--- config.mk ---
export PLATFORM = ihp-sg13g2
export DESIGN_NAME = serial_subtractor
export DESIGN_NICKNAME = d
export VERILOG_FILES = /design/src/rtl/serial_sub_pkg.sv /design/src/rtl/full_subtractor.sv /design/src/rtl/serial_subtractor.sv
export SDC_FILE = /design/constraint.sdc
export NUM_CORES = 1
export LEC_CHECK = 0
export BUFFER_PORTS_ARGS = -buffer_cell sg13g2_buf_1
export CAP_MARGIN = 20
export CORE_ASPECT_RATIO = 1.75
export CORE_MARGIN = 35
export CORE_UTILIZATION = 28
export CTS_CLUSTER_SIZE = 5
export DETAILED_ROUTE_END_ITERATION = 8
export PLACE_DENSITY = 0.44
export SKIP_LAST_GASP = 1
export SLEW_MARGIN = 10
export SYNTH_ARGS = -nofsm -noshare
export SYNTH_HDL_FRONTEND = slang
export SYNTH_SLANG_ARGS = --single-unit
--- constraint.sdc ---
create_clock -name clk -period 1.27 [get_ports clk]
set_input_delay 0.127 -clock clk [delete_from_list [all_inputs] [get_ports clk]]
set_output_delay 0.127 -clock clk [all_outputs]
set_load 0.01 [all_outputs]
--- src/rtl/serial_sub_pkg.sv ---
// Shared definitions for the bit-serial subtractor: FSM encoding, default width,
// and the bit-counter width helper.
package serial_sub_pkg;

    localparam int unsigned DEFAULT_WIDTH = 8;

    typedef enum logic [1:0] {
        IDLE = 2'd0,
        RUN  = 2'd1,
        DONE = 2'd2
    } state_e;

    function automatic int unsigned cnt_width(input int unsigned w);
        return $clog2(w + 1);
    endfunction

endpackage

--- src/rtl/full_subtractor.sv ---
// Single-bit full subtractor: d = x - y - bin, with borrow out.
module full_subtractor (
    input  logic x,
    input  logic y,
    input  logic bin,
    output logic d,
    output logic bout
);

    assign d    = x ^ y ^ bin;
    assign bout = (~x & y) | (~(x ^ y) & bin);

endmodule

--- src/rtl/serial_subtractor.sv ---
// Bit-serial unsigned subtractor (a - b), one bit per clock, LSB first.
// Optional signed-overflow output enabled by defining SERIAL_SUB_OVF_EN.
module serial_subtractor
    import serial_sub_pkg::*;
#(
    parameter int unsigned WIDTH = DEFAULT_WIDTH
) (
    input  logic             clk,
    input  logic             rst_n,
    input  logic             start,
    input  logic [WIDTH-1:0] a,
    input  logic [WIDTH-1:0] b,
    output logic [WIDTH-1:0] diff,
    output logic             bout,
    output logic             busy,
    output logic             done
`ifdef SERIAL_SUB_OVF_EN
   ,output logic             ovf
`endif
);

    localparam int unsigned CW = cnt_width(WIDTH);

    state_e           state_q, state_d;
    logic [CW-1:0]    cnt_q, cnt_d;
    logic [WIDTH-1:0] a_sh_q, a_sh_d;
    logic [WIDTH-1:0] b_sh_q, b_sh_d;
    logic [WIDTH-1:0] res_q, res_d;
    logic [WIDTH-1:0] diff_q, diff_d;
    logic             br_q, br_d;
    logic             bout_q, bout_d;
`ifdef SERIAL_SUB_OVF_EN
    logic             a_msb_q, a_msb_d;
    logic             b_msb_q, b_msb_d;
    logic             ovf_q, ovf_d;
`endif

    logic fs_d;
    logic fs_bout;
    logic accept;
    logic last_bit;

    full_subtractor u_fs (
        .x    (a_sh_q[0]),
        .y    (b_sh_q[0]),
        .bin  (br_q),
        .d    (fs_d),
        .bout (fs_bout)
    );

    always_ff @(posedge clk) begin
        if (!rst_n) begin
            state_q <= IDLE;
            cnt_q   <= '0;
            a_sh_q  <= '0;
            b_sh_q  <= '0;
            res_q   <= '0;
            diff_q  <= '0;
            br_q    <= 1'b0;
            bout_q  <= 1'b0;
`ifdef SERIAL_SUB_OVF_EN
            a_msb_q <= 1'b0;
            b_msb_q <= 1'b0;
            ovf_q   <= 1'b0;
`endif
        end else begin
            state_q <= state_d;
            cnt_q   <= cnt_d;
            a_sh_q  <= a_sh_d;
            b_sh_q  <= b_sh_d;
            res_q   <= res_d;
            diff_q  <= diff_d;
            br_q    <= br_d;
            bout_q  <= bout_d;
`ifdef SERIAL_SUB_OVF_EN
            a_msb_q <= a_msb_d;
            b_msb_q <= b_msb_d;
            ovf_q   <= ovf_d;
`endif
        end
    end

    always_comb begin
        state_d  = state_q;
        cnt_d    = cnt_q;
        a_sh_d   = a_sh_q;
        b_sh_d   = b_sh_q;
        res_d    = res_q;
        diff_d   = diff_q;
        br_d     = br_q;
        bout_d   = bout_q;
`ifdef SERIAL_SUB_OVF_EN
        a_msb_d  = a_msb_q;
        b_msb_d  = b_msb_q;
        ovf_d    = ovf_q;
`endif
        accept   = 1'b0;
        last_bit = (cnt_q == CW'(WIDTH - 1));

        unique case (state_q)
            IDLE: begin
                accept = start;
            end
            RUN: begin
                a_sh_d = a_sh_q >> 1;
                b_sh_d = b_sh_q >> 1;
                res_d  = {fs_d, res_q[WIDTH-1:1]};
                br_d   = fs_bout;
                cnt_d  = cnt_q + CW'(1);
                // The port-visible result is only committed on the final bit.
                if (last_bit) begin
                    state_d = DONE;
                    diff_d  = {fs_d, res_q[WIDTH-1:1]};
                    bout_d  = fs_bout;
`ifdef SERIAL_SUB_OVF_EN
                    ovf_d   = (a_msb_q != b_msb_q) && (fs_d != a_msb_q);
`endif
                end
            end
            DONE: begin
                state_d = IDLE;
                accept  = start;
            end
            default: begin
                state_d = IDLE;
            end
        endcase

        if (accept) begin
            state_d = RUN;
            a_sh_d  = a;
            b_sh_d  = b;
            res_d   = '0;
            br_d    = 1'b0;
            cnt_d   = '0;
`ifdef SERIAL_SUB_OVF_EN
            a_msb_d = a[WIDTH-1];
            b_msb_d = b[WIDTH-1];
`endif
        end
    end

    assign diff = diff_q;
    assign bout = bout_q;
    assign busy = (state_q == RUN);
    assign done = (state_q == DONE);
`ifdef SERIAL_SUB_OVF_EN
    assign ovf  = ovf_q;
`endif

endmodule

--- ihp-sg13g2_excerpts/config.mk ---
# From ihp-sg13g2/config.mk (excerpt)
# A value set with ?= is a default, which the design's own settings replace.
export DONT_USE_CELLS += \
sg13g2_lgcp_1 \
sg13g2_sighold \
sg13g2_slgcp_1 \
sg13g2_dfrbp_2
export IO_PLACER_V ?= Metal2
export IO_PLACER_H ?= Metal3
export CORE_MARGIN ?= 17.5
export PLACE_DENSITY ?= 0.65
export MIN_ROUTING_LAYER    ?= Metal2
export MAX_ROUTING_LAYER    ?= Metal5
--- ihp-sg13g2_excerpts/tech.lef ---
# From ihp-sg13g2/lef/sg13g2_tech.lef (excerpt)
LAYER Metal2
  TYPE ROUTING ;
  DIRECTION VERTICAL ;
  PITCH 0.48 ;
  WIDTH 0.20 ;
END Metal2
LAYER Metal3
  TYPE ROUTING ;
  DIRECTION HORIZONTAL ;
  PITCH 0.42 ;
  WIDTH 0.20 ;
END Metal3
LAYER Metal4
  TYPE ROUTING ;
  DIRECTION VERTICAL ;
  PITCH 0.48 ;
  WIDTH 0.20 ;
END Metal4
LAYER Metal5
  TYPE ROUTING ;
  DIRECTION HORIZONTAL ;
  PITCH 0.42 ;
  WIDTH 0.20 ;
END Metal5
# From ihp-sg13g2/lef/sg13g2_stdcell.lef (excerpt)
SITE CoreSite
  CLASS CORE ;
  SIZE 0.48 BY 3.78 ;
END CoreSite
--- ihp-sg13g2_excerpts/setRC.tcl ---
# From ihp-sg13g2/setRC.tcl (excerpt)
# kohm/um and pF/um, for estimates until the routed wires are extracted.
set_layer_rc -layer Metal2 -resistance 2.53519E-03 -capacitance 1.69121E-04
set_layer_rc -layer Metal3 -resistance 1.54329E-03 -capacitance 1.82832E-04
set_layer_rc -layer Metal4 -resistance 6.31424E-04 -capacitance 1.66454E-04
set_layer_rc -layer Metal5 -resistance 6.84051E-04 -capacitance 8.57431E-05
set_wire_rc -signal -resistance 2.07259E-03 -capacitance 1.73072E-04
set_wire_rc -clock -resistance 2.48603E-03 -capacitance 1.44812E-04
--- ihp-sg13g2_excerpts/cells.lib ---
/* An excerpt, not the whole library; the values are those that the flow read. It holds, for a
   selection of cell families, the type with the most instances after synthesis of the first run. It
   also covers part of the worst setup path after synthesis of the first run. Some of that path's
   arcs have their delay table, with only the index points near the path's slews and loads. Other
   cells, attributes and tables are omitted. */
/* ihp-sg13g2/lib/sg13g2_stdcell_typ_1p20V_25C.lib */
library (sg13g2_stdcell_typ_1p20V_25C) {
  delay_model : table_lookup;
  capacitive_load_unit (1,pf);
  leakage_power_unit : "1pW";
  time_unit : "1ns";
  voltage_unit : "1V";
  nom_temperature : 25;
  nom_voltage : 1.2;
  operating_conditions (sg13g2_stdcell_typ_1p20V_25C) {
    process : 1;
    temperature : 25;
    voltage : 1.2;
  }
  lu_table_template (TIMING_DELAY_7x7ds1) {
    variable_1 : input_net_transition;
    variable_2 : total_output_net_capacitance;
  }
  cell (sg13g2_a21oi_1) {
    area : 9.072;
    pin (Y) {
      direction : "output";
      function : "!((A1*A2)+B1)";
      timing () {
        related_pin : "A2";
        timing_sense : negative_unate;
        timing_type : combinational;
        cell_fall (TIMING_DELAY_7x7ds1) {
          index_1 ("0.0186, 0.0966");
          index_2 ("0.001, 0.0234");
          values ( \
            "0.0437264, 0.138243", \
            "0.0725252, 0.175583" \
          );
        }
      }
    }
    pin (A1) {
      direction : "input";
      capacitance : 0.00301392;
      rise_capacitance : 0.00298592;
      fall_capacitance : 0.00304192;
    }
    pin (A2) {
      direction : "input";
      capacitance : 0.00304949;
      rise_capacitance : 0.00309582;
      fall_capacitance : 0.00300316;
    }
    pin (B1) {
      direction : "input";
      capacitance : 0.00287829;
      rise_capacitance : 0.0029488;
      fall_capacitance : 0.00280779;
    }
  }
  cell (sg13g2_buf_8) {
    area : 23.5872;
    pin (X) {
      direction : "output";
      function : "A";
      timing () {
        related_pin : "A";
        timing_sense : positive_unate;
        timing_type : combinational;
        cell_rise (TIMING_DELAY_7x7ds1) {
          index_1 ("0.174, 0.3294, 0.6408");
          index_2 ("0.001, 0.1872, 0.312");
          values ( \
            "0.118276, 0.194256, 0.23788", \
            "0.153844, 0.234287, 0.277558", \
            "0.202884, 0.292883, 0.335451" \
          );
        }
      }
    }
    pin (A) {
      direction : "input";
      capacitance : 0.00856578;
      rise_capacitance : 0.00870885;
      fall_capacitance : 0.00842272;
    }
  }
  cell (sg13g2_dfrbpq_1) {
    area : 48.9888;
    cell_leakage_power : 510.516;
    pin (Q) {
      direction : "output";
      function : "IQ";
      timing () {
        related_pin : "CLK";
        timing_sense : non_unate;
        timing_type : rising_edge;
        cell_rise (TIMING_DELAY_7x7ds1) {
          index_1 ("0.0186, 0.0966");
          index_2 ("0.001, 0.0234");
          values ( \
            "0.156312, 0.221556", \
            "0.193883, 0.259702" \
          );
        }
      }
    }
    pin (CLK) {
      direction : "input";
      capacitance : 0.00276968;
      rise_capacitance : 0.00296935;
      fall_capacitance : 0.00253673;
    }
    pin (D) {
      direction : "input";
      capacitance : 0.00141962;
      rise_capacitance : 0.00140953;
      fall_capacitance : 0.00142972;
    }
    pin (RESET_B) {
      direction : "input";
      capacitance : 0.00508666;
      rise_capacitance : 0.00509659;
      fall_capacitance : 0.00507838;
    }
    ff (IQ,IQN) {
      clear : "RESET_B'";
      clocked_on : "CLK";
      next_state : "D";
    }
  }
  cell (sg13g2_nand2_1) {
    area : 7.2576;
    cell_leakage_power : 81.2456;
    pin (Y) {
      direction : "output";
      function : "!(A*B)";
    }
    pin (A) {
      direction : "input";
      capacitance : 0.00288593;
      rise_capacitance : 0.00292764;
      fall_capacitance : 0.00284422;
    }
    pin (B) {
      direction : "input";
      capacitance : 0.00297812;
      rise_capacitance : 0.00309603;
      fall_capacitance : 0.0028602;
    }
  }
  cell (sg13g2_nand2b_1) {
    area : 9.072;
    pin (Y) {
      direction : "output";
      function : "!(!A_N*B)";
      timing () {
        related_pin : "B";
        timing_sense : negative_unate;
        timing_type : combinational;
        cell_fall (TIMING_DELAY_7x7ds1) {
          index_1 ("0.0186, 0.0966");
          index_2 ("0.001, 0.0234, 0.039");
          values ( \
            "0.0378554, 0.132506, 0.196462", \
            "0.0611691, 0.167966, 0.232847" \
          );
        }
      }
    }
    pin (A_N) {
      direction : "input";
      capacitance : 0.00224218;
      rise_capacitance : 0.0022721;
      fall_capacitance : 0.00221226;
    }
    pin (B) {
      direction : "input";
      capacitance : 0.00302537;
      rise_capacitance : 0.00314371;
      fall_capacitance : 0.00290704;
    }
  }
  cell (sg13g2_nor2_1) {
    area : 7.2576;
    cell_leakage_power : 82.9235;
    pin (Y) {
      direction : "output";
      function : "!(A+B)";
    }
    pin (A) {
      direction : "input";
      capacitance : 0.00304068;
      rise_capacitance : 0.00301218;
      fall_capacitance : 0.00306918;
    }
    pin (B) {
      direction : "input";
      capacitance : 0.00291906;
      rise_capacitance : 0.00299277;
      fall_capacitance : 0.00284534;
    }
  }
  cell (sg13g2_nor3_2) {
    area : 16.3296;
    pin (Y) {
      direction : "output";
      function : "!(A+B+C)";
      timing () {
        related_pin : "B";
        timing_sense : negative_unate;
        timing_type : combinational;
        cell_rise (TIMING_DELAY_7x7ds1) {
          index_1 ("0.0186, 0.0966");
          index_2 ("0.001, 0.0468, 0.078");
          values ( \
            "0.0646975, 0.269395, 0.406645", \
            "0.0892436, 0.298488, 0.43628" \
          );
        }
      }
    }
    pin (A) {
      direction : "input";
      capacitance : 0.00575969;
      rise_capacitance : 0.00569391;
      fall_capacitance : 0.00582547;
    }
    pin (B) {
      direction : "input";
      capacitance : 0.0057518;
      rise_capacitance : 0.00575015;
      fall_capacitance : 0.00575344;
    }
    pin (C) {
      direction : "input";
      capacitance : 0.00557185;
      rise_capacitance : 0.00574315;
      fall_capacitance : 0.00540054;
    }
  }
}
[Word-level counts from Yosys, hierarchy flattened]
Index checks and enable logic that the tools add are counted.
Word-level totals
  output and inout bits: 11
  word-level logic and storage cells: 40
  flip-flop bits (word level): 40
  bits of input ports: 19
Operators by class
  multiplexer cells: 8
  equality and inequality tests: 6
  reduce and logical (&&, ||, !) cells: 7
  bitwise operators: 9
  $add $sub $neg: 1
Operators by type and width (number)
  8-bit two-way mux: 4
  2-bit AND reduction: 3
  4-bit by 1-bit adder with 4-bit output, second input constant: 1
  4-bit by 3-bit equality test with 1-bit output, second input constant: 1
  1-bit inverter: 4
  2-bit one-hot mux with 2 select lines: 1
  2-bit OR reduction: 2
  3-bit by 1-bit != test with 1-bit output, second input constant: 1
  1-bit AND: 2
  2-bit by 1-bit equality test with 1-bit output, second input constant: 1
  2-bit equality test, second input constant: 1
  2-bit logical NOT: 1
  1-bit two-way mux: 2
  2-bit two-way mux: 1
  2-bit by 1-bit != test with 1-bit output, second input constant: 1
  2-bit != test, second input constant: 1
  2-bit nonzero test: 1
  1-bit bitwise XOR: 2
  1-bit OR: 1

[Longest topological paths before layout]
Gate-level depths: netlist of the first run.
  depth after elaboration: 5
  gate-level depth with buffers: 6
  depth with buffers taken out: 5

[Hierarchy]
A second synthesis of the first run with hierarchy kept.
Unflattened totals
  cells, all modules: 195
  area total of the unflattened synthesis: 3460.0 sq um
By module, submodules not included
  serial_subtractor: cells an instance 190, area an instance 3407.4 sq um, seq. area each 1910.6 sq um, times used 1
  full_subtractor: cells an instance 5, area an instance 52.6 sq um, seq. area each 0.0 sq um, times used 1

[Least setup slack after synthesis of the first run]
Ideal clock, no wire load.
  path kind: register -> register
  start: reg state_q[0]
  end: reg diff_q[7], in the netlist diff[7]
  library setup time: 126 ps
  data arrival time: 796 ps
  slack: 348 ps
  required time: 1144 ps
  stages on the path, launching flop included: 7
  cell sequence: dfrbpq_1 > nand2b_1 > buf_4 > nor3_2 > buf_8 > nand2b_1 > a21oi_1
Between the ends
  longest elaborated chain between the ends: 2
RTL lines
  start: declaration: line serial_subtractor.sv:24  | state_e state_q, state_d;
  start signal: assignment: line serial_subtractor.sv:67  | state_q <= state_d;
  2-bit by 1-bit equality test with 1-bit output: line serial_subtractor.sv:100  | unique case (state_q)
  2-bit AND reduction (no line)
  end signal: assignment: line serial_subtractor.sv:72  | diff_q <= diff_d;
  end: declaration: line serial_subtractor.sv:29  | logic [WIDTH-1:0] diff_q, diff_d;
Every way passes these cells.
A chain may end at the register's enable or synchronous reset.

[Final worst setup path of the first run]
  start: reg state_q[0]
  end: out busy
Between the ends
  longest elaborated chain between the ends: 1
RTL lines
  2-bit by 1-bit equality test with 1-bit output: line serial_subtractor.sv:145  | assign busy = (state_q == RUN);
  end: declaration: line serial_subtractor.sv:15  | output logic busy,
Every way passes these cells.

[Use of the excerpt's cells after synthesis of the first run]
Cells by type
  dfrbpq_1: number 39, total area 1910.6 sq um
  nor2_1: number 31, total area 225.0 sq um
  nand2_1: number 28, total area 203.2 sq um
  a21oi_1: number 20, total area 181.4 sq um
  nand2b_1: number 10, total area 90.7 sq um
  buf_8: number 1, total area 23.6 sq um
  nor3_2: number 1, total area 16.3 sq um
  other types (17): number 59, total area 605.9 sq um
  total: number 189, total area 3256.7 sq um

[Slew, load and delay along the worst setup path after synthesis of the first run]
Ideal clock, no wire load.
Start of the path
  path kind: register -> register
  clock arrival at the launching flip-flop: 0.0000 ns
Arc by arc
  dfrbpq_1: pins CLK -> Q, edges rise -> rise, input transition 0.0000 ns, load capacitance 0.0142 pF, arc delay 0.1858 ns
  nand2b_1: pins B -> Y, edges rise -> fall, input transition 0.0680 ns, load capacitance 0.0036 pF, arc delay 0.0642 ns
  buf_4: pins A -> X, edges fall -> fall, input transition 0.0404 ns, load capacitance 0.0211 pF, arc delay 0.0869 ns
  nor3_2: pins B -> Y, edges fall -> rise, input transition 0.0317 ns, load capacitance 0.0301 pF, arc delay 0.1993 ns
  buf_8: pins A -> X, edges rise -> rise, input transition 0.2279 ns, load capacitance 0.0300 pF, arc delay 0.1427 ns
  nand2b_1: pins A_N -> Y, edges rise -> rise, input transition 0.0378 ns, load capacitance 0.0031 pF, arc delay 0.0664 ns
  a21oi_1: pins A2 -> Y, edges rise -> fall, input transition 0.0332 ns, load capacitance 0.0014 pF, arc delay 0.0510 ns
End of the path
  data arrival time: 0.7963 ns
  required time: 1.1440 ns
  slack: 0.3476 ns

==> run metrics, run 1 <==
outcome finished clean; maximum cell stage delay along the critical path 0.21 ns; synth warn 1; unrepaired setup endpoints after global routing no; number of top-level design ports 30; cells on worst reg2reg path 5; top library cells by usage in the layout, fill and taps aside buf_1, dfrbpq_1, tiehi; clock tree from TritonCTS built; final setup vio count 0; routed length on Metal2 3.73 mm; number of I/O port buffers 29; Total Routing Usage GR 2.89%; quantity of hold-fixing buffers added after cts 0; placed cell area 3760 um^2; drc violations 0; peak clock frequency supported by timing approximately 900 MHz; vertical extent of the die 213 um; number of clock buffers inserted by TritonCTS 9; leading cell type in the layout, fill and taps excluded buf_1; CP endpoint busy; DPL Wire Length 5.05 mm; Diodes inserted 0; origin of the worst min-delay path b[6]; Metal4 Wirelength 16 um; startpoint of the most critical setup path state_q[0]$_SDFFE_PN0P_; IR Drop Worst-Case VDD 5.27 mV; Worst Setup Path Type flip-flop to output port; final hold violation count 0; total detailed-routing wirelength 6.40 mm; initial antenna violation count 0; area overhead of the layout relative to synthesis 22.4%; Relative slew margins 90.3%; Synth cell types 24; wire length of the first global-routing pass 9.81 mm; H-tree levels 3; worst-case clock skew 0.00228 ns; capture instance of the worst register-to-register path b_sh_q[4]$_SDFFE_PN0P_; clock latency at the later pin of the worst-skew pair 0.17 ns; final total negative setup slack 0 ns; synthesized area per cell 17.2 um^2; post-cts resize count 0; max-fanout violation count 0; crit path max-delay cell type dfrbpq_1; WL Metal3 2.65 mm; Core Util, Final between 30% and 40%; Power per Cell Area slightly below 700 nW/um^2; Cell Rows 37; Die Wd approximately 150 um; depth of the critical timing path with buffers and inverters included 5; Least-Margin Pin Slew 0.243 ns; cell area after synthesis 3260 um^2; Antenna Nets Post-Route 0; cells along the critical path nand2b_2 > inv_2 > buf_2 > buf_2 > buf_1; largest driver fanout on the critical path 8; Worst EP arrival between 0.9 and 1 ns; standard cell core area 11300 um^2; Crit path max-delay family buffers and inverters; number of sinks on the clock net 39; number of placed cells counting well taps 262; Synth Register Bits 39; vias post-DR around 1400; Worst Setup End Kind output port; average vias per placed instance 5.06; startpoint type of the worst setup path flip-flop; R2R Path Start state_q[0]$_SDFFE_PN0P_; cell with the most instances on the worst path buf_2; library cell used as clock root buffer buf_8; pin count of the biggest net entering global routing 9; Starting DRT DRC Count 42; post-route minimum period 1.11 ns; last weighted congestion value of the routability-driven placer roughly 0.5; residual overflow from global routing 0; vias in the first global route about 1500; Pins Over Slew Limit 0; Bufs and invs on worst path 4; number of setup buffers added after CTS 0; leakage power summed over all cells 468 nW; hold slack final 0.135 ns; number of standard cells after synthesis 189; effective utilization at floorplan about 29%; class of the worst hold path input port to flip-flop; Post-Layout Inst Area ~4000 um^2; post-detailed-route wirelength per cell 23.5 um; die area ~32000 um^2; sequential cell area fraction in the yosys report 58.7%; post-route insts no fill 272; maximum number of buffers from clock root to sink 2; number of maximum-capacitance violations 0; setup slack of the worst register-to-register path 0.25 ns; fraction of final layout cells with drive strength greater than 1 roughly 5.5%; final-stage net count around 290; required time worst endpoint 1.14 ns; Final Cycle Share 87.7%; clock-pin slew reported for the worst setup and hold paths after clock tree synthesis 0.03 ns; # Taps 0; Detailed Routing Iterations Pass 1 4
## Yosys cell counts
cell	number	area share (%)
xor2_1	2	0.89
nor3_2	1	0.50
nor2b_2	1	0.39
buf_4	1	0.45
buf_2	2	0.56
nand3_1	3	0.84
buf_1	5	1.1
a21oi_1	20	5.6
nor2_1	31	6.9
nand2_1	28	6.2
nor2b_1	1	0.28
and3_1	2	0.78
o21ai_1	13	3.6
xnor2_1	3	1.3
nand2b_1	10	2.8
or2_1	1	0.28
tiehi	1	0.22
nor3_1	12	3.3
inv_2	1	0.22
a22oi_1	3	1.0
mux2_1	5	2.8
buf_8	1	0.72
inv_1	3	0.50
dfrbpq_1	39	59
## cells by family (layout without fill, tap and decap cells)
group / count (synthesis) / count (layout) / share of synthesized area (%)
buffers and inverters: 13 / 58 / 3.57
XOR/XNOR: 5 / 5 / 2.23
AND/OR/NAND/NOR: 90 / 90 / 22.3
AO/OA/AOI/OAI: 36 / 36 / 10.2
other: 1 / 39 / 0.223
multiplexers: 5 / 5 / 2.79
flip-flops: 39 / 39 / 58.7
## layer usage
metal,track usage [%],vias up,part of all wire [%]
Metal2,7.72,583,58
Metal3,4.26,4,41
Metal4,0,0,0.25
Metal1,-,789,-
Metal5,0,-,0
## flip-flops by register name (all words and copies together) (netlist names)
name,flops
a_sh_q,8
b_sh_q,8
diff,8
res_q,7
cnt_q,4
state_q,2
bout,1
br_q,1
## layout make-up
cell class	count	area, um^2
Clock inverter	1	5.44
Clock buffer	9	212
Tie cell	39	283
Timing Repair Buffer	44	323
Inverter	4	23.6
Multi-Input combinational cell	136	1230
Sequential cell	39	1910
Fill cell	769	7360
## power breakdown
part           switching [mW]  internal, mW
sequential             0.0219          1.73
clock                   0.319         0.521
combinational           0.102        0.0623
## through the flow
stage | power (mW) | worst slack (ns)
2_1_floorplan | 1.87 | 0.348
3_3_place_gp | 1.93 | 0.195
3_5_place_dp | 1.93 | 0.202
4_1_cts | 2.79 | 0.0311
5_1_grt | 2.86 | 0.0413
6_report | 2.75 | 0.156
## how the worst min path moves through the flow
stage / endpoint / cells after the start / slack [ns]
floorplan: cnt_q[3]$_SDFFE_PP0P_ / 2 / 0.23
finish: b_sh_q[6]$_SDFFE_PN0P_ / 3 / 0.13
global placement: a_sh_q[4]$_SDFFE_PN0P_ / 2 / 0.29
global route: b_sh_q[6]$_SDFFE_PN0P_ / 3 / 0.13
CTS: b_sh_q[6]$_SDFFE_PN0P_ / 3 / 0.12
detailed placement: diff[0]$_SDFFE_PN0P_ / 2 / 0.30
## worst reg2reg max path: cells and delay by family, from the launching register on
kind / cells / stage delay, ns
buffers and inverters: 2 / 0.38
and+or+nand+nor: 2 / 0.21
AOI/OAI and AO/OA: 1 / 0.10
DFF: 1 / 0.21
Note: power is estimated with default switching activity, not from simulation.
==> run 2, diff against run 1 <==
- ABC_AREA: default -> 1
- PLACE_DENSITY: 0.44 -> 0.43
==> run 2 against run 1 <==
Count of clock-buffer cells in the layout stayed put; highest routed layer unchanged; largest power group unchanged; sequential share of layout area is 1.6 points lower; via count is 7.0% higher; critical endpoint is now a_sh_q[6]$_SDFFE_PN0P_; final cell count is 11% higher; clock skew hardly changed; die area is 2.9% higher.
==> run metrics, run 2 <==
outcome finished clean; fraction of final layout cells with drive strength greater than 1 8.94% (+3.4 points); portion of synthesized cell area occupied by the leading cell type 56.0% (-2.7 points); hold endpoint b_sh_q[7]$_SDFFE_PN0P_; number of I/O port buffers 29 (unchanged); number of sinks on the clock net 39 (unchanged); number of clock buffers inserted by TritonCTS 9 (unchanged); maximum cell stage delay along the critical path 0.23 ns (+0.02 ns); Bufs and invs on worst path 3 (-1); leakage power summed over all cells 474 nW (+1.4%); clock-pin slew reported for the worst setup and hold paths after clock tree synthesis 0.03 ns (about the same); Cell Rows 37 (unchanged); sequential cell area fraction in the yosys report 56.0% (-2.7 points); cell area after synthesis 3410 um^2 (+4.7%); peak clock frequency supported by timing 958 MHz (+6.7%); number of setup buffers added after CTS 0 (unchanged); clock tree from TritonCTS built; final total negative setup slack 0 ns (unchanged); number of maximum-capacitance violations 0 (unchanged); final-stage net count 322 (+10%); fillcell total 789 (+2.6%); residual overflow from global routing 0 (unchanged); area of the multi-input gates 1300 um^2 (+5.8%); area overhead of the layout relative to synthesis 20.8%; Synth cell types 21 (-13%); Synth Register Bits 39 (unchanged); hold slack final 0.157 ns (+0.0221 ns); effective utilization at floorplan 29.4% (+0.66 points); vertical extent of the die 216 um (+1.6%); cell with the most instances after synthesis nor2_1; die area 33100 um^2 (+2.9%); post-cts resize count 0 (unchanged); Pins Over Slew Limit 0 (unchanged); Worst EP arrival 1.09 ns (+0.10 ns); leading cell types by total area after synthesis dfrbpq_1, nor2_1, nand2_1, a21oi_1, o21ai_1; Antenna Nets Post-Route 0 (unchanged); final setup slack of the worst path 0.226 ns (+0.0699 ns); H-tree levels 3 (unchanged); Core Util, Final 35.5% (+0.34 points); setup slack of the worst register-to-register path 0.23 ns (-0.02 ns); leading area contributor after synthesis dfrbpq_1; Relative slew margins 92.4% (+2.1 points); pre-CTS setup slack 0.234 ns (+0.0325 ns); pin count of the biggest net entering global routing 9 (unchanged); crit path max-delay cell type dfrbpq_1; Starting DRT DRC Count 59 (+40%); post-route minimum period 1.04 ns (-0.0699 ns); Diodes inserted 0 (unchanged); # Taps 0 (unchanged); Crit path max-delay family buffers and inverters; R2R Path Start state_q[0]$_SDFFE_PN0P_; vias post-DR 1472 (+7.0%); standard cell core area 11600 um^2 (+2.4%); unrepaired setup endpoints after global routing no; Total Routing Usage GR 2.96% (+0.063 points); startpoint type of the worst setup path flip-flop; number of standard cells after synthesis 219 (+16%); post-detailed-route wirelength per cell 22.3 um (-5.3%); average vias per placed instance 4.87 (-3.7%); leading register cell type out of synthesis dfrbpq_1; footprint of the flip-flops and latches 1910 um^2 (unchanged); cells on worst reg2reg path 8 (+3); synth warn 1 (unchanged); Power per Cell Area 681 nW/um^2 (-1.4%); last weighted congestion value of the routability-driven placer 0.485 (-0.31%); quantity of hold-fixing buffers added after cts 0 (unchanged); capture instance of the worst register-to-register path a_sh_q[6]$_SDFFE_PN0P_; Least-Margin Pin Slew 0.191 ns (-0.0523 ns); drc violations 0 (unchanged); final hold violation count 0 (unchanged); required time worst endpoint 1.32 ns (+0.18 ns); max-fanout violation count 0 (unchanged); worst-case clock skew 0.00260 ns (+0.000315 ns); IR Drop Worst-Case VDD 4.86 mV (-7.8%); class of the worst hold path input port to flip-flop; cells along the critical path inv_2 > nor2_2 > buf_2 > buf_2 > nand2_1 > nand2_1 > nand2_1 > a21oi_1; vias in the first global route 1574 (+8.4%); library cell used as clock root buffer buf_8; most instantiated cells after synthesis nor2_1, dfrbpq_1, nand2_1; Worst Setup Path Type flip-flop to flip-flop; origin of the worst min-delay path b[7]; Final Cycle Share 82.2% (-5.5 points); wire length of the first global-routing pass 10.6 mm (+8.4%); synthesized area per cell 15.6 um^2 (-9.6%); hold depth 3 (unchanged); total detailed-routing wirelength 6.73 mm (+5.2%); Detailed Routing Iterations Pass 1 4 (unchanged); clock latency at the later pin of the worst-skew pair 0.17 ns (about the same); leading cell type in the layout, fill and taps excluded nor2_1; number of top-level design ports 30 (unchanged); Worst Setup End Kind flip-flop; DPL Wire Length 5.42 mm (+7.3%); largest driver fanout on the critical path 7 (-1); initial antenna violation count 0 (unchanged); cell with the most instances on the worst path nand2_1; final setup vio count 0 (unchanged); maximum number of buffers from clock root to sink 2 (unchanged); top library cells by usage in the layout, fill and taps aside nor2_1, dfrbpq_1, tiehi, buf_1, nand2_1; Die Wd 153 um (+1.3%)
## run 2: cell count changes after synthesis, moves of 4 or more
cell	previous run	this run
nor2_2	0	5
nand2_2	0	5
a21oi_1	20	16
nor2_1	31	45
mux2_1	5	0
inv_1	3	11
nand2_1	28	36
nand3_1	3	8
## run 2: report_power, final
part	internal [mW]	switching, mW
clock	0.522	0.327
combinational	0.0685	0.124
sequential	1.74	0.0233
## run 2: cell type report
type	instances	share of cell area, %
Timing Repair Buffer	42	7.53
Multi-Input combinational cell	156	31.5
Inverter	16	2.42
Sequential cell	39	46.4
Clock inverter	1	0.132
Clock buffer	9	5.15
Tie cell	39	6.87
## run 2: worst reg2reg max path, stage by stage (launching register included)
cell and delay [ns]:
dfrbpq_1 0.23, inv_2 0.06, nor2_2 0.14, buf_2 0.15, buf_2 0.13, nand2_1 0.06
nand2_1 0.04, nand2_1 0.05, a21oi_1 0.06
## run 2: metal layers
metal | global-route usage [%] | vias to the layer above | wire length [um]
Metal5 | 0 | - | 0
Metal4 | 0 | 0 | 36
Metal3 | 4.35 | 6 | 2720
Metal2 | 7.81 | 598 | 3970
Metal1 | - | 868 | -
## run 2: kinds of logic after synthesis
logic type      synth area share, %
compound gates                 9.47
buf+inv                        5.69
flops                          56.0
other cells                   0.213
simple gates                   28.6
## run 2: how the worst max path moves through the flow
stage / start / to / slack, ns / cells past startpoint
detailed placement: state_q[0]$_SDFFE_PN0P_ / a_sh_q[6]$_SDFFE_PN0P_ / 0.23 / 8
floorplan: state_q[0]$_SDFFE_PN0P_ / cnt_q[0]$_SDFFE_PP0P_ / 0.47 / 5
global route: state_q[0]$_SDFFE_PN0P_ / a_sh_q[6]$_SDFFE_PN0P_ / 0.12 / 8
CTS: state_q[0]$_SDFFE_PN0P_ / a_sh_q[6]$_SDFFE_PN0P_ / 0.22 / 8
finish: state_q[0]$_SDFFE_PN0P_ / a_sh_q[6]$_SDFFE_PN0P_ / 0.23 / 8
global placement: state_q[0]$_SDFFE_PN0P_ / a_sh_q[6]$_SDFFE_PN0P_ / 0.24 / 8
## run 2: through the flow
step	std cells	cell area, um^2	power [mW]
floorplan	257	3690	1.92
detailed placement	292	3900	1.98
global route	302	4120	2.92
global placement	292	3900	1.98
CTS	302	4120	2.84
finish	302	4120	2.81
